`src/rtl/draw_arbiter_pkg.sv`:
```
// Shared constants and state type for the rectangle draw arbiter.
// Widths match the vga_adapter pixel bus and request fields.
package draw_pkg;

  localparam int SCREEN_W = 160;
  localparam int SCREEN_H = 120;
  localparam int XW       = 8;
  localparam int WW       = 4;
  localparam int HW       = 3;
  localparam int CW       = 3;

  typedef enum logic [1:0] {
    IDLE,
    DRAW,
    DONE
  } state_e;

endpackage

```
`src/rtl/draw_arbiter_if.sv`:
```
// Request and pixel-output bundle between requesters,
// the draw arbiter and the vga_adapter.
interface draw_arbiter_if
  import draw_pkg::*;
#(
  parameter int NUM_REQ = 4
);

  logic [NUM_REQ-1:0]    req;
  logic [XW*NUM_REQ-1:0] req_x;
  logic [XW*NUM_REQ-1:0] req_y;
  logic [WW*NUM_REQ-1:0] req_w;
  logic [HW*NUM_REQ-1:0] req_h;
  logic [CW*NUM_REQ-1:0] req_colour;

  logic [NUM_REQ-1:0]    grant;
  logic [NUM_REQ-1:0]    done;
  logic [XW-1:0]         x;
  logic [XW-1:0]         y;
  logic [CW-1:0]         colour;
  logic                  plot;
  logic                  busy;

  modport master (
    output req, req_x, req_y,
    output req_w, req_h, req_colour,
    input  grant, done, x, y,
    input  colour, plot, busy
  );

  modport slave (
    input  req, req_x, req_y,
    input  req_w, req_h, req_colour,
    output grant, done, x, y,
    output colour, plot, busy
  );

endinterface

```
`src/rtl/draw_arbiter_rr_arbiter.sv`:
```
// Combinational round-robin pick: first asserted request
// at or after the slot following the last grant.
module rr_arbiter #(
  parameter int NUM_REQ = 4,
  parameter int IW      = 2
) (
  input  logic [NUM_REQ-1:0] req_i,
  input  logic [IW-1:0]      last_i,
  output logic [NUM_REQ-1:0] win_o
);

  logic          found;
  logic [IW-1:0] idx;

  always_comb begin
    win_o = '0;
    found = 1'b0;
    idx   = '0;
    for (int k = 0; k < NUM_REQ; k++) begin
      idx = IW'((int'(last_i) + 1 + k) % NUM_REQ);
      if (!found && req_i[idx]) begin
        win_o[idx] = 1'b1;
        found      = 1'b1;
      end
    end
  end

endmodule

```
`src/rtl/draw_arbiter.sv`:
```
// Round-robin arbiter that rasterises one requester's
// rectangle at a time onto the vga_adapter pixel port.
module draw_arbiter
  import draw_pkg::*;
#(
  parameter int NUM_REQ  = 4,
  parameter int SCREEN_W = 160,
  parameter int SCREEN_H = 120
) (
  input  logic           clock,
  input  logic           reset,
  draw_arbiter_if.slave  bus
);

  localparam int IW =
    (NUM_REQ > 1) ? $clog2(NUM_REQ) : 1;
  localparam logic [8:0] SW9 = 9'(SCREEN_W);
  localparam logic [8:0] SH9 = 9'(SCREEN_H);

  state_e             state_q, state_d;
  logic [IW-1:0]      last_q, last_d;
  logic [NUM_REQ-1:0] gnt_q, gnt_d;
  logic [NUM_REQ-1:0] win;
  logic [XW-1:0]      x0_q, x0_d;
  logic [XW-1:0]      y0_q, y0_d;
  logic [WW-1:0]      w_q, w_d;
  logic [HW-1:0]      h_q, h_d;
  logic [CW-1:0]      c_q, c_d;
  logic [WW-1:0]      col_q, col_d;
  logic [HW-1:0]      row_q, row_d;
  logic [8:0]         px, py;
  logic               last_px;

  rr_arbiter #(
    .NUM_REQ (NUM_REQ),
    .IW      (IW)
  ) u_rr (
    .req_i  (bus.req),
    .last_i (last_q),
    .win_o  (win)
  );

  // 9-bit sums keep off-screen wrap from landing on-screen
  assign px = {1'b0, x0_q} + 9'(col_q);
  assign py = {1'b0, y0_q} + 9'(row_q);
  assign last_px = (col_q == w_q) && (row_q == h_q);

  always_ff @(posedge clock) begin
    if (reset) begin
      state_q <= IDLE;
      last_q  <= IW'(NUM_REQ - 1);
      gnt_q   <= '0;
      x0_q    <= '0;
      y0_q    <= '0;
      w_q     <= '0;
      h_q     <= '0;
      c_q     <= '0;
      col_q   <= '0;
      row_q   <= '0;
    end else begin
      state_q <= state_d;
      last_q  <= last_d;
      gnt_q   <= gnt_d;
      x0_q    <= x0_d;
      y0_q    <= y0_d;
      w_q     <= w_d;
      h_q     <= h_d;
      c_q     <= c_d;
      col_q   <= col_d;
      row_q   <= row_d;
    end
  end

  always_comb begin
    state_d = state_q;
    last_d  = last_q;
    gnt_d   = gnt_q;
    x0_d    = x0_q;
    y0_d    = y0_q;
    w_d     = w_q;
    h_d     = h_q;
    c_d     = c_q;
    col_d   = col_q;
    row_d   = row_q;
    unique case (state_q)
      IDLE: begin
        if (|bus.req) begin
          state_d = DRAW;
          gnt_d   = win;
          col_d   = '0;
          row_d   = '0;
          for (int i = 0; i < NUM_REQ; i++) begin
            if (win[i]) begin
              x0_d   = bus.req_x[i*XW +: XW];
              y0_d   = bus.req_y[i*XW +: XW];
              w_d    = bus.req_w[i*WW +: WW];
              h_d    = bus.req_h[i*HW +: HW];
              c_d    = bus.req_colour[i*CW +: CW];
              last_d = IW'(i);
            end
          end
        end
      end
      DRAW: begin
        if (last_px) begin
          state_d = DONE;
        end else if (col_q == w_q) begin
          col_d = '0;
          row_d = row_q + 3'd1;
        end else begin
          col_d = col_q + 4'd1;
        end
      end
      DONE: state_d = IDLE;
      default: state_d = IDLE;
    endcase
  end

  always_comb begin
    bus.grant  = '0;
    bus.done   = '0;
    bus.x      = '0;
    bus.y      = '0;
    bus.colour = '0;
    bus.plot   = 1'b0;
    bus.busy   = (state_q != IDLE);
    if (state_q == DRAW) begin
      bus.grant  = gnt_q;
      bus.x      = px[7:0];
      bus.y      = py[7:0];
      bus.colour = c_q;
      bus.plot   = (px < SW9) && (py < SH9);
    end
    if (state_q == DONE) begin
      bus.done = gnt_q;
    end
  end

endmodule
```
`src/flat_wrapper.sv`:
```
// flat-port wrapper written by rule: the top's interface ports become plain ports
module draw_arbiter_flat import draw_pkg::*;
#(
  parameter int NUM_REQ  = 4,
  parameter int SCREEN_W = 160,
  parameter int SCREEN_H = 120
)
  (clock, reset, bus_req, bus_req_x, bus_req_y, bus_req_w, bus_req_h, bus_req_colour, bus_grant, bus_done, bus_x, bus_y, bus_colour, bus_plot, bus_busy);
  draw_arbiter_if #(.NUM_REQ(NUM_REQ)) bus_i ();
  input  logic clock;
  input  logic reset;
  input wire logic [$bits(bus_i.req)-1:0] bus_req;
  input wire logic [$bits(bus_i.req_x)-1:0] bus_req_x;
  input wire logic [$bits(bus_i.req_y)-1:0] bus_req_y;
  input wire logic [$bits(bus_i.req_w)-1:0] bus_req_w;
  input wire logic [$bits(bus_i.req_h)-1:0] bus_req_h;
  input wire logic [$bits(bus_i.req_colour)-1:0] bus_req_colour;
  output wire logic [$bits(bus_i.grant)-1:0] bus_grant;
  output wire logic [$bits(bus_i.done)-1:0] bus_done;
  output wire logic [$bits(bus_i.x)-1:0] bus_x;
  output wire logic [$bits(bus_i.y)-1:0] bus_y;
  output wire logic [$bits(bus_i.colour)-1:0] bus_colour;
  output wire logic [$bits(bus_i.plot)-1:0] bus_plot;
  output wire logic [$bits(bus_i.busy)-1:0] bus_busy;
  assign bus_i.req = bus_req;
  assign bus_i.req_x = bus_req_x;
  assign bus_i.req_y = bus_req_y;
  assign bus_i.req_w = bus_req_w;
  assign bus_i.req_h = bus_req_h;
  assign bus_i.req_colour = bus_req_colour;
  assign bus_grant = bus_i.grant;
  assign bus_done = bus_i.done;
  assign bus_x = bus_i.x;
  assign bus_y = bus_i.y;
  assign bus_colour = bus_i.colour;
  assign bus_plot = bus_i.plot;
  assign bus_busy = bus_i.busy;
  draw_arbiter #(.NUM_REQ(NUM_REQ), .SCREEN_W(SCREEN_W), .SCREEN_H(SCREEN_H)) u_core (.clock(clock), .reset(reset), .bus(bus_i));
endmodule
```
`config.mk`:
```
export PLATFORM = asap7
export DESIGN_NAME = draw_arbiter_flat
export DESIGN_NICKNAME = d
export VERILOG_FILES = /design/src/rtl/draw_arbiter_pkg.sv /design/src/rtl/draw_arbiter_if.sv /design/src/rtl/draw_arbiter_rr_arbiter.sv /design/src/rtl/draw_arbiter.sv /design/src/flat_wrapper.sv
export SDC_FILE = /design/constraint.sdc
export NUM_CORES = 1
export LEC_CHECK = 0
export BUFFER_PORTS_ARGS = -buffer_cell BUFx2_ASAP7_75t_R
export CAP_MARGIN = 15
export CORE_UTILIZATION = 50
export CORNER = BC
export CTS_CLUSTER_SIZE = 16
export DETAILED_ROUTE_END_ITERATION = 8
export GPL_ROUTABILITY_DRIVEN = 0
export GPL_TIMING_DRIVEN = 0
export HOLD_SLACK_MARGIN = 5.0
export PLACE_DENSITY = 0.85
export SLEW_MARGIN = 20
export SYNTH_ARGS = -nofsm -noshare
export SYNTH_HDL_FRONTEND = slang
export SYNTH_SLANG_ARGS = --single-unit
```
`constraint.sdc`:
```
# times in ps, capacitances in fF
create_clock -name clock -period 250 [get_ports clock]
set_input_delay 25 -clock clock [delete_from_list [all_inputs] [get_ports clock]]
set_output_delay 25 -clock clock [all_outputs]
set_load 2 [all_outputs]
```
### Word level (Yosys, flattened, before mapping)

Cells that the tools add are included.

* register bits after elaboration: 41
* latch bits: 0
* RAM bits: 0
* memory bits (read-only): 0
* input port bits: 110
* output and inout bits: 29
* memories kept: 0

* $add $sub $neg: 8
* multipliers: 0
* divide/modulo/power cells: 0
* magnitude comparators: 10
* eq/ne operators: 8
* shifts and indexed selects: 0
* mux-type cells: 64
* bitwise logic cells: 3
* reduce and logical (&&, ||, !) cells: 22

Operator list (number)
* two-way mux 8 bit: 10
* two-way mux 4 bit: 13
* two-way mux 3 bit: 12
* < comparator 2 x 3 -> 1 bit (second input constant): 4
* two-way mux 1 bit: 12
* two-way mux 2 bit: 6
* bitwise OR 4 bit: 3
* adder 8 x 3 -> 9 bit: 1
* adder 8 x 4 -> 9 bit: 1
* logical AND 1 bit: 9
* < comparator 9 x 7 -> 1 bit (second input constant): 1
* < comparator 9 x 8 -> 1 bit (second input constant): 1
* binary-select mux 1 bit (select 2 bit): 4
* demux 1 bit (select 2 bit): 4
* greater-or-equal comparator 2 x 1 -> 1 bit (second input constant): 4
* case mux 4 bit (2 select lines): 1
* adder 2 bit (second input constant): 3
* inequality test 2 x 1 -> 1 bit (second input constant): 3
* case mux 3 bit (2 select lines): 1
* AND reduction 3 bit: 2
* adder 4 x 1 -> 4 bit (second input constant): 1
* == test 4 bit: 1
* case mux 2 bit (2 select lines): 1
* AND reduction 2 bit: 2
* other kinds (12): 15

### Depth between registers and ports, before layout

Gate-level depths: netlist (run 1).

* depth in word-level cells: 17
* depth in mapped cells: 9
* gate-level depth less buffers: 8

### Cells and area by module

From an unflattened synthesis (run 1), not the netlist that was laid out.

* cell total of the unflattened synthesis: 376
* area total of the unflattened synthesis: 47.137 um^2

By module, submodules not included
* draw_arbiter: times used 1, cells an instance 355, area an instance 45.140 um^2, sequential area each 11.956 um^2
* rr_arbiter: times used 1, cells an instance 21, area an instance 1.997 um^2, sequential area each 0.000 um^2

### Worst setup path before layout (run 1)

Ideal clock, no wire load.

* path type: reg-to-output
* start: reg u_core.col_q[1]
* end: out bus_x[7]
* arrival: 215.5 ps
* required time: 225.0 ps
* setup slack: 9.5 ps
* stages on the path, launching flop included: 9
* cells stage by stage: DFFHQNx1 INVx1 FAx1 MAJx2 MAJx2 OR3x1 NOR2x1 XNOR2x2 AND2x2

* word-level cells in the longest chain between the ends: 2

RTL lines
* start, declared: RTL line draw_arbiter.sv:29 `logic [WW-1:0] col_q, col_d;`
* start signal, assigned: RTL line draw_arbiter.sv:69 `col_q <= col_d;`
* adder 8 x 4 -> 9 bit: RTL line draw_arbiter.sv:44 `assign px = {1'b0, x0_q} + 9'(col_q);`
* two-way mux 8 bit: RTL line draw_arbiter.sv:127 `if (state_q == DRAW) begin`
* end, declared: RTL line flat_wrapper.sv:20 `output wire logic [$bits(bus_i.x)-1:0] bus_x;`

No other way between the ends.

### Worst setup path after layout (run 1)

Ends and elaborated chain as after synthesis.

==> results of run 1 <==
-- layer usage --
layer  up-vias  GRT usage  routed length [um]
M2        2195      0.215                 404
M1        1785          -                   -
M6           0          0                   0
M3         320      0.221                 588
M4         100     0.0416                 138
M5           0     0.0434                  92
M7           -          0                   0
-- worst paths after layout --
check                                startpoint                            to
setup / recovery   u_core.col_q[1]$_SDFFE_PP0P_                      bus_x[7]
hold / removal                            reset  u_core.col_q[2]$_SDFFE_PP0P_
setup reg to reg  u_core.last_q[1]$_SDFFE_PP1P_   u_core.x0_q[7]$_SDFFE_PP0P_
hold reg to reg    u_core.col_q[2]$_SDFFE_PP0P_  u_core.col_q[2]$_SDFFE_PP0P_
-- kinds of logic (layout without fill, tap and decap cells) --
kind of cell / Yosys count / after routing / share of synthesized area
xor gates and xnor gates: 16 / 16 / 0.0528
and+or+nand+nor: 158 / 158 / 0.288
DFF: 41 / 41 / 0.246
buffers and inverters: 53 / 207 / 0.0808
adders and majority gates: 7 / 7 / 0.0234
AOI/OAI and AO/OA: 146 / 146 / 0.309
-- repair_timing --
action	CTS	global route
hold endpoints to repair	4	0
endpoints found under the setup margin	11	10
pin swaps	7	7
setup buffers	10	2
gates resized for setup	15	3
gates cloned	0	0
hold buffers	1	0
-- sequential cells by signal, indices dropped and copies added, names as in the netlist, 3 cells and up --
name and flops:
u_core.row_q 3, u_core.x0_q 8, u_core.h_q 3, u_core.c_q 3, u_core.col_q 4, u_core.w_q 4, u_core.y0_q 8, u_core.gnt_q 4
-- layout by cell type (no fill, tap or decap) --
master / netlist / final
AND2x2: 11 / 11
AND3x1: 36 / 36
AND4x1: 1 / 1
AO21x1: 68 / 68
AO22x1: 1 / 1
AO32x1: 3 / 3
AOI21x1: 5 / 5
BUFx12: 0 / 1
BUFx2: 22 / 154
BUFx3: 3 / 21
BUFx4f: 3 / 3
BUFx6f: 6 / 7
DFFHQNx1: 41 / 37
DFFHQNx2: 0 / 4
FAx1: 3 / 3
INVx1: 19 / 17
INVx2: 0 / 2
INVx3: 0 / 2
MAJx2: 4 / 4
NAND2x1: 40 / 40
NAND2x2: 1 / 1
NOR2x1: 18 / 17
NOR2x2: 0 / 1
OA211x2: 57 / 57
OA21x2: 6 / 6
OA22x2: 1 / 1
OAI21x1: 5 / 5
OR2x2: 34 / 34
OR3x1: 12 / 12
OR4x1: 4 / 4
OR5x1: 1 / 1
XNOR2x2: 4 / 4
XOR2x2: 12 / 12
-- worst max-delay path, cell delays in order, from the launching register on --
cell      delay [ps]
DFFHQNx2          49
INVx2             12
FAx1              21
MAJx2             25
MAJx2             21
OR3x1             25
NOR2x1            12
XNOR2x2           26
AND2x2            13
BUFx3             13
-- layout make-up --
cell class / instances / area, um^2 / share of cell area
clock inverter: 2 / 0.146 / 0.00233
sequential: 41 / 12.0 / 0.192
buffer: 33 / 3.00 / 0.0480
inverter: 19 / 0.860 / 0.0138
tap: 72 / 2.10 / 0.0336
clock buffer: 6 / 0.598 / 0.00956
multi-input combinational: 327 / 32.7 / 0.524
timing repair buffer: 147 / 11.1 / 0.177
-- power by group --
group          switching, mW  internal [mW]
Combinational          0.286          0.367
Sequential            0.0554          0.328
Clock                 0.0855         0.0588
-- stage by stage --
| stage | power (mW) | instances |
|---|---|---|
| after floorplan | 0.904 | 421 |
| after global placement | 1.02 | 628 |
| after detailed placement | 1.02 | 628 |
| after CTS | 1.18 | 647 |
| after global routing | 1.22 | 647 |
| final | 1.18 | 647 |
==> summary.txt, run 1 <==
Global routing
  • Largest net degree at the start of global routing: 14
  • Number of global-route vias before repair: 4399
  • GR Overflow Total: 0
  • First-pass GRT wire length: 1.95 mm
  • Gr usage total: 0.107

Floorplanning
  • Initial Util: 0.508
  • I/O Pins: 139
  • Die width: 11.9 um
  • Row Count: 36
  • CORE AREA: 95.5 um^2
  • DIE AREA: 141 um^2
  • Die Ht: 11.9 um

STA
  • RSZ-0062 raised after global routing: true
  • Final hold slack: 10.5 ps
  • Final Hold Viols: 0
  • Worst Clk Skew: 3.97 ps
  • Post-route minimum period: 284 ps
  • Crit share post-route: 1.13
  • Setup-failing EPs final: 9
  • Worst slew margin: 0.740
  • Slew Limit Fails: 0
  • Final WS setup: -33.6 ps
  • Worst-Margin Slew: 83.3 ps
  • Fmax: 3530 MHz
  • Total negative slack: -145 ps

Detailed routing
  • DR vias: 4400
  • DRT antenna net count: 0
  • Final WL: 1.22 mm
  • Drt via density: 6.80
  • DR pass1 iterations: 4
  • Routed WL per cell: 1.89 um
  • Iteration-0 DRC Markers: 108
  • Drt drc: 0

Logic synthesis
  • Leading area contributor after synthesis: DFFHQNx1
  • Top post-synthesis cells by area: DFFHQNx1 (25%), OA211x2 (14%), AO21x1 (12%)
  • Most used flip-flop cell after synthesis: DFFHQNx1
  • #FFs+latches synth: 41
  • Synth Cell Area: 48.6 um^2
  • Mapped Avg Cell Area: 0.115 um^2
  • Most numerous cell in the Yosys netlist: AO21x1
  • Most frequent cells after synthesis: AO21x1 (68), OA211x2 (57), DFFHQNx1 (41), NAND2x1 (40), AND3x1 (36)
  • Top cell type's share of synthesized area: 0.246
  • Synth unique cells: 28
  • Post-synthesis sequential area ratio: 0.246
  • Ys Warns: 1
  • Syn_nets: 534
  • Ys async rst share: 0
  • Mapped Cells: 421

Clock network
  • Clk sinks: 41
  • Root Driver: BUFx2
  • Max Root-Sink Buffers: 2
  • H-tree Lvls: 2
  • Clk Latency, worst-skew pair: 41 ps
  • TritonCTS clock tree: done
  • Inserted Clock Buffers: 5
  • Clock-pin slew on the worst setup and hold paths: 28 ps

Placed design
  • Post-DP HPWL: 1.02 mm
  • Port bufs: 135
  • Post-DP Area: 60.5 um^2
  • Place WS: -15.7 ps

Run
  • Max Cap Violations: 0

Power and ir drop
  • Peak supply drop: 0.00617 V
  • Power Density: 18900 nW/um^2
  • P_leak: 42.4 nW

Finish
  • Layout cell share with drive strength beyond 1: 0.565
  • Final instance area: 62.5 um^2
  • Area delta synth->final: 28.8%
  • NumNets Final: 687
  • Util after Layout: 0.655
  • Fillers: 545
  • # diodes: 0

Worst setup path
  • Critical path type: flop to primary output
  • R2R cell count: 8
  • Worst reg2reg setup slack: 24 ps
  • CP Launch Type: flop
  • CP max FO: 2
  • Critical path endpoint category: primary output
  • Worst endpoint data arrival time: 259 ps
  • Required @ worst endpoint: 225 ps

Status
  • Status: complete, but fails checks
  • Failing checks: setup timing

Worst hold path
  • Worst hold path class: primary input to flop
  • Hold depth: 3
Power figures use the tool's default switching activity.
==> inputs of run 2 (changes only) <==
--- a/config.mk
+++ b/config.mk
@@ -7,14 +7,14 @@
 export LEC_CHECK = 0
 export BUFFER_PORTS_ARGS = -buffer_cell BUFx2_ASAP7_75t_R
 export CAP_MARGIN = 15
-export CORE_UTILIZATION = 50
+export CORE_UTILIZATION = 25
 export CORNER = BC
 export CTS_CLUSTER_SIZE = 16
 export DETAILED_ROUTE_END_ITERATION = 8
 export GPL_ROUTABILITY_DRIVEN = 0
 export GPL_TIMING_DRIVEN = 0
 export HOLD_SLACK_MARGIN = 5.0
-export PLACE_DENSITY = 0.85
+export PLACE_DENSITY = 0.47
 export SLEW_MARGIN = 20
 export SYNTH_ARGS = -nofsm -noshare
 export SYNTH_HDL_FRONTEND = slang
==> run 2 against run 1 <==
  * The flow still finishes with violations (setup timing)
  * Cell count grew 4.5%
  * Worst setup slack lost 1.7 ps
  * Final area grew 1.4%
  * Clock-buffer cell count is the same
  * Clock power grew 17%
  * Via count grew 1.2%
  * Routed wire length grew 18%
  * Flip-flop and latch count is the same
  * Total power grew 2.4%
  * Utilization shrank 32 points
  * Critical path type unchanged
  * Largest cell class unchanged
  * Highest routed layer unchanged
==> summary.txt, run 2 (same netlist as run 1, synthesis figures left out) <==
Status
  • Status: complete, but fails checks
  • Failing checks: setup timing

Finish
  • Top Registers: u_core.x0_q (8), u_core.y0_q (8)
  • Final instance area: 63.4 um^2 (+1.4%)
  • Layout cell share with drive strength beyond 1: 0.564 (-0.000757)
  • Area delta synth->final: 30.5%
  • Reg area: 12.0 um^2 (unchanged)
  • Multi-input gate area: 32.7 um^2 (unchanged)
  • Fillers: 994 (+82%)
  • NumNets Final: 686 (-0.15%)
  • Commonest non-fill, non-tap cell in the layout: BUFx2
  • # diodes: 0 (unchanged)
  • Most frequent cells in the layout: BUFx2 (150), AO21x1 (68), OA211x2 (57)

Clock network
  • Clk sinks: 41 (unchanged)
  • H-tree Lvls: 2 (unchanged)
  • Root Driver: BUFx4
  • TritonCTS clock tree: done
  • Max Root-Sink Buffers: 2 (unchanged)
  • Clock-pin slew on the worst setup and hold paths: 19 ps (-10 ps)
  • Clk Latency, worst-skew pair: 44 ps (+3 ps)
  • Inserted Clock Buffers: 5 (unchanged)

STA
  • Final WS setup: -35.3 ps (-1.70 ps)
  • Slew Limit Fails: 0 (unchanged)
  • Worst slew margin: 0.719 (-0.0211)
  • Worst Clk Skew: 3.68 ps (-0.291 ps)
  • Final Hold Viols: 0 (unchanged)
  • Worst-Margin Slew: 90.1 ps (+6.75 ps)
  • Fmax: 3510 MHz (-0.60%)
  • Setup-failing EPs final: 7 (-2)
  • RSZ-0062 raised after global routing: true
  • Crit share post-route: 1.14 (+0.00681)
  • Post-route minimum period: 285 ps (+1.70 ps)

Placed design
  • Post-DP Area: 61.4 um^2 (+1.4%)
  • Port bufs: 135 (unchanged)
  • Place WS: -15.4 ps (+0.362 ps)
  • Post-DP HPWL: 1.24 mm (+22%)

Power and ir drop
  • P_int: 774 uW (+2.7%)
  • Power share of the combinational group: 0.544 (-0.009)
  • Sw frac: 0.360 (-0.00186)
  • Sw power: 435 uW (+1.8%)
  • Peak supply drop: 0.00476 V (-23%)
  • Clk pwr share: 0.140 (+0.018)
  • Power Density: 19100 nW/um^2 (+0.97%)
  • Seq pwr share: 0.317 (-0.008)
  • P_leak: 42.2 nW (-0.39%)

Worst hold path
  • Worst hold path class: primary input to flop

Detailed routing
  • Wire length on M4: 127 um (-8.0%)
  • DR pass1 iterations: 5 (+1)
  • M3 Routed Length: 637 um (+8.3%)
  • Drt via density: 6.59 (-3.1%)
  • Drt drc: 0 (unchanged)
  • Routed WL per cell: 2.14 um (+13%)
  • Iteration-0 DRC Markers: 64 (-41%)
  • Routed M2 length: 580 um (+44%)
  • DR vias: 4454 (+1.2%)
  • DRT antenna net count: 0 (unchanged)
  • Final WL: 1.45 mm (+18%)

Global routing
  • Gr usage total: 0.0689 (-0.0378)
  • Number of global-route vias before repair: 4441 (+0.95%)
  • Largest net degree at the start of global routing: 14 (unchanged)
  • GR Overflow Total: 0 (unchanged)
  • First-pass GRT wire length: 2.20 mm (+13%)

Worst setup path
  • Worst endpoint data arrival time: 260 ps (+2 ps)
  • Critical path cell sequence: NOR2x2 -> FAx1 -> MAJx2 -> MAJx2 -> OR3x1 -> NOR2x1 -> XNOR2x2 -> AND2x2 -> BUFx3
  • Required @ worst endpoint: 225 ps (about the same)
  • Critical path endpoint category: primary output
  • Critical path type: flop to primary output
  • CP Launch Type: flop
  • Slowest cell on crit path: DFFHQNx2
  • CP max FO: 3 (+1)
  • Worst path max stage delay: 49 ps (about the same)
  • CP most frequent cell: MAJx2

Floorplanning
  • Die Ht: 15.9 um (+34%)
  • CORE AREA: 191 um^2 (+100%)
  • I/O Pins: 139 (unchanged)
  • Initial Util: 0.254 (-0.254)
  • DIE AREA: 254 um^2 (+81%)
  • Die width: 15.9 um (+34%)
  • Row Count: 51 (+42%)

Run
  • Max Cap Violations: 0 (unchanged)
-- run 2: cell count changes in the layout (fill, tap and decap cells not counted) --
cell and change:
BUFx4 +5, BUFx2 -4, BUFx3 -1, BUFx6f -1
-- run 2: critical path, delay by kind of cell, from the launching register on --
kind          cells  cell delay (ps)
xor+xnor          1               26
fa+ha+maj         3               64
buf+inv           1               13
flops             1               49
simple gates      4               65
-- run 2: through the flow --
stage	hold slack, ps	setup TNS, ps	utilization	cells	power [mW]
floorplan	40.7	0	-	421	0.904
global placement	45.0	-15.4	0.321	658	1.04
detailed placement	46.0	-17.7	0.321	658	1.04
CTS	9.28	-172	0.332	677	1.22
global route	7.97	-199	0.332	676	1.25
finish	10.5	-131	0.332	676	1.21
-- run 2: power groups by stage --
stage / combinational [mW] / sequential (mW) / clock, mW
2_1_floorplan: 0.517 / 0.387 / 0
3_3_place_gp: 0.641 / 0.395 / 0
3_5_place_dp: 0.643 / 0.395 / 0
4_1_cts: 0.669 / 0.382 / 0.172
5_1_grt: 0.690 / 0.386 / 0.178
6_report: 0.657 / 0.383 / 0.169
-- run 2: routing by layer --
metal / GRT usage / part of all wire
M6: 0 / 0
M7: 0 / 0
M5: 0.0269 / 0.069
M4: 0.0271 / 0.088
M3: 0.132 / 0.44
M2: 0.151 / 0.40
-- run 2: layout make-up --
class | instances | area share
Timing Repair Buffer | 146 | 0.172
Inverter | 19 | 0.0136
Sequential cell | 41 | 0.190
Multi-Input combinational cell | 327 | 0.517
Tap cell | 102 | 0.0469
Buffer | 33 | 0.0474
Clock buffer | 6 | 0.0117
Clock inverter | 2 | 0.00230
-- run 2: final timing paths --
kind	start	end	slack (ps)	cells after the start
min	bus_req_x[26]	u_core.x0_q[2]$_SDFFE_PP0P_	10	3
max reg2reg	u_core.last_q[1]$_SDFFE_PP1P_	u_core.x0_q[0]$_SDFFE_PP0P_	23	7
max	u_core.x0_q[0]$_SDFFE_PP0P_	bus_x[7]	-35	9
min reg2reg	u_core.col_q[2]$_SDFFE_PP0P_	u_core.col_q[2]$_SDFFE_PP0P_	57	2
-- run 2: what timing repair did --
action / CTS / global route
endpoints found under the hold margin: 4 / 0
hold buffers: 1 / 0
pin swaps: 7 / 5
setup buffers: 10 / 1
endpoints found under the setup margin: 11 / 10
resized for setup: 16 / 0
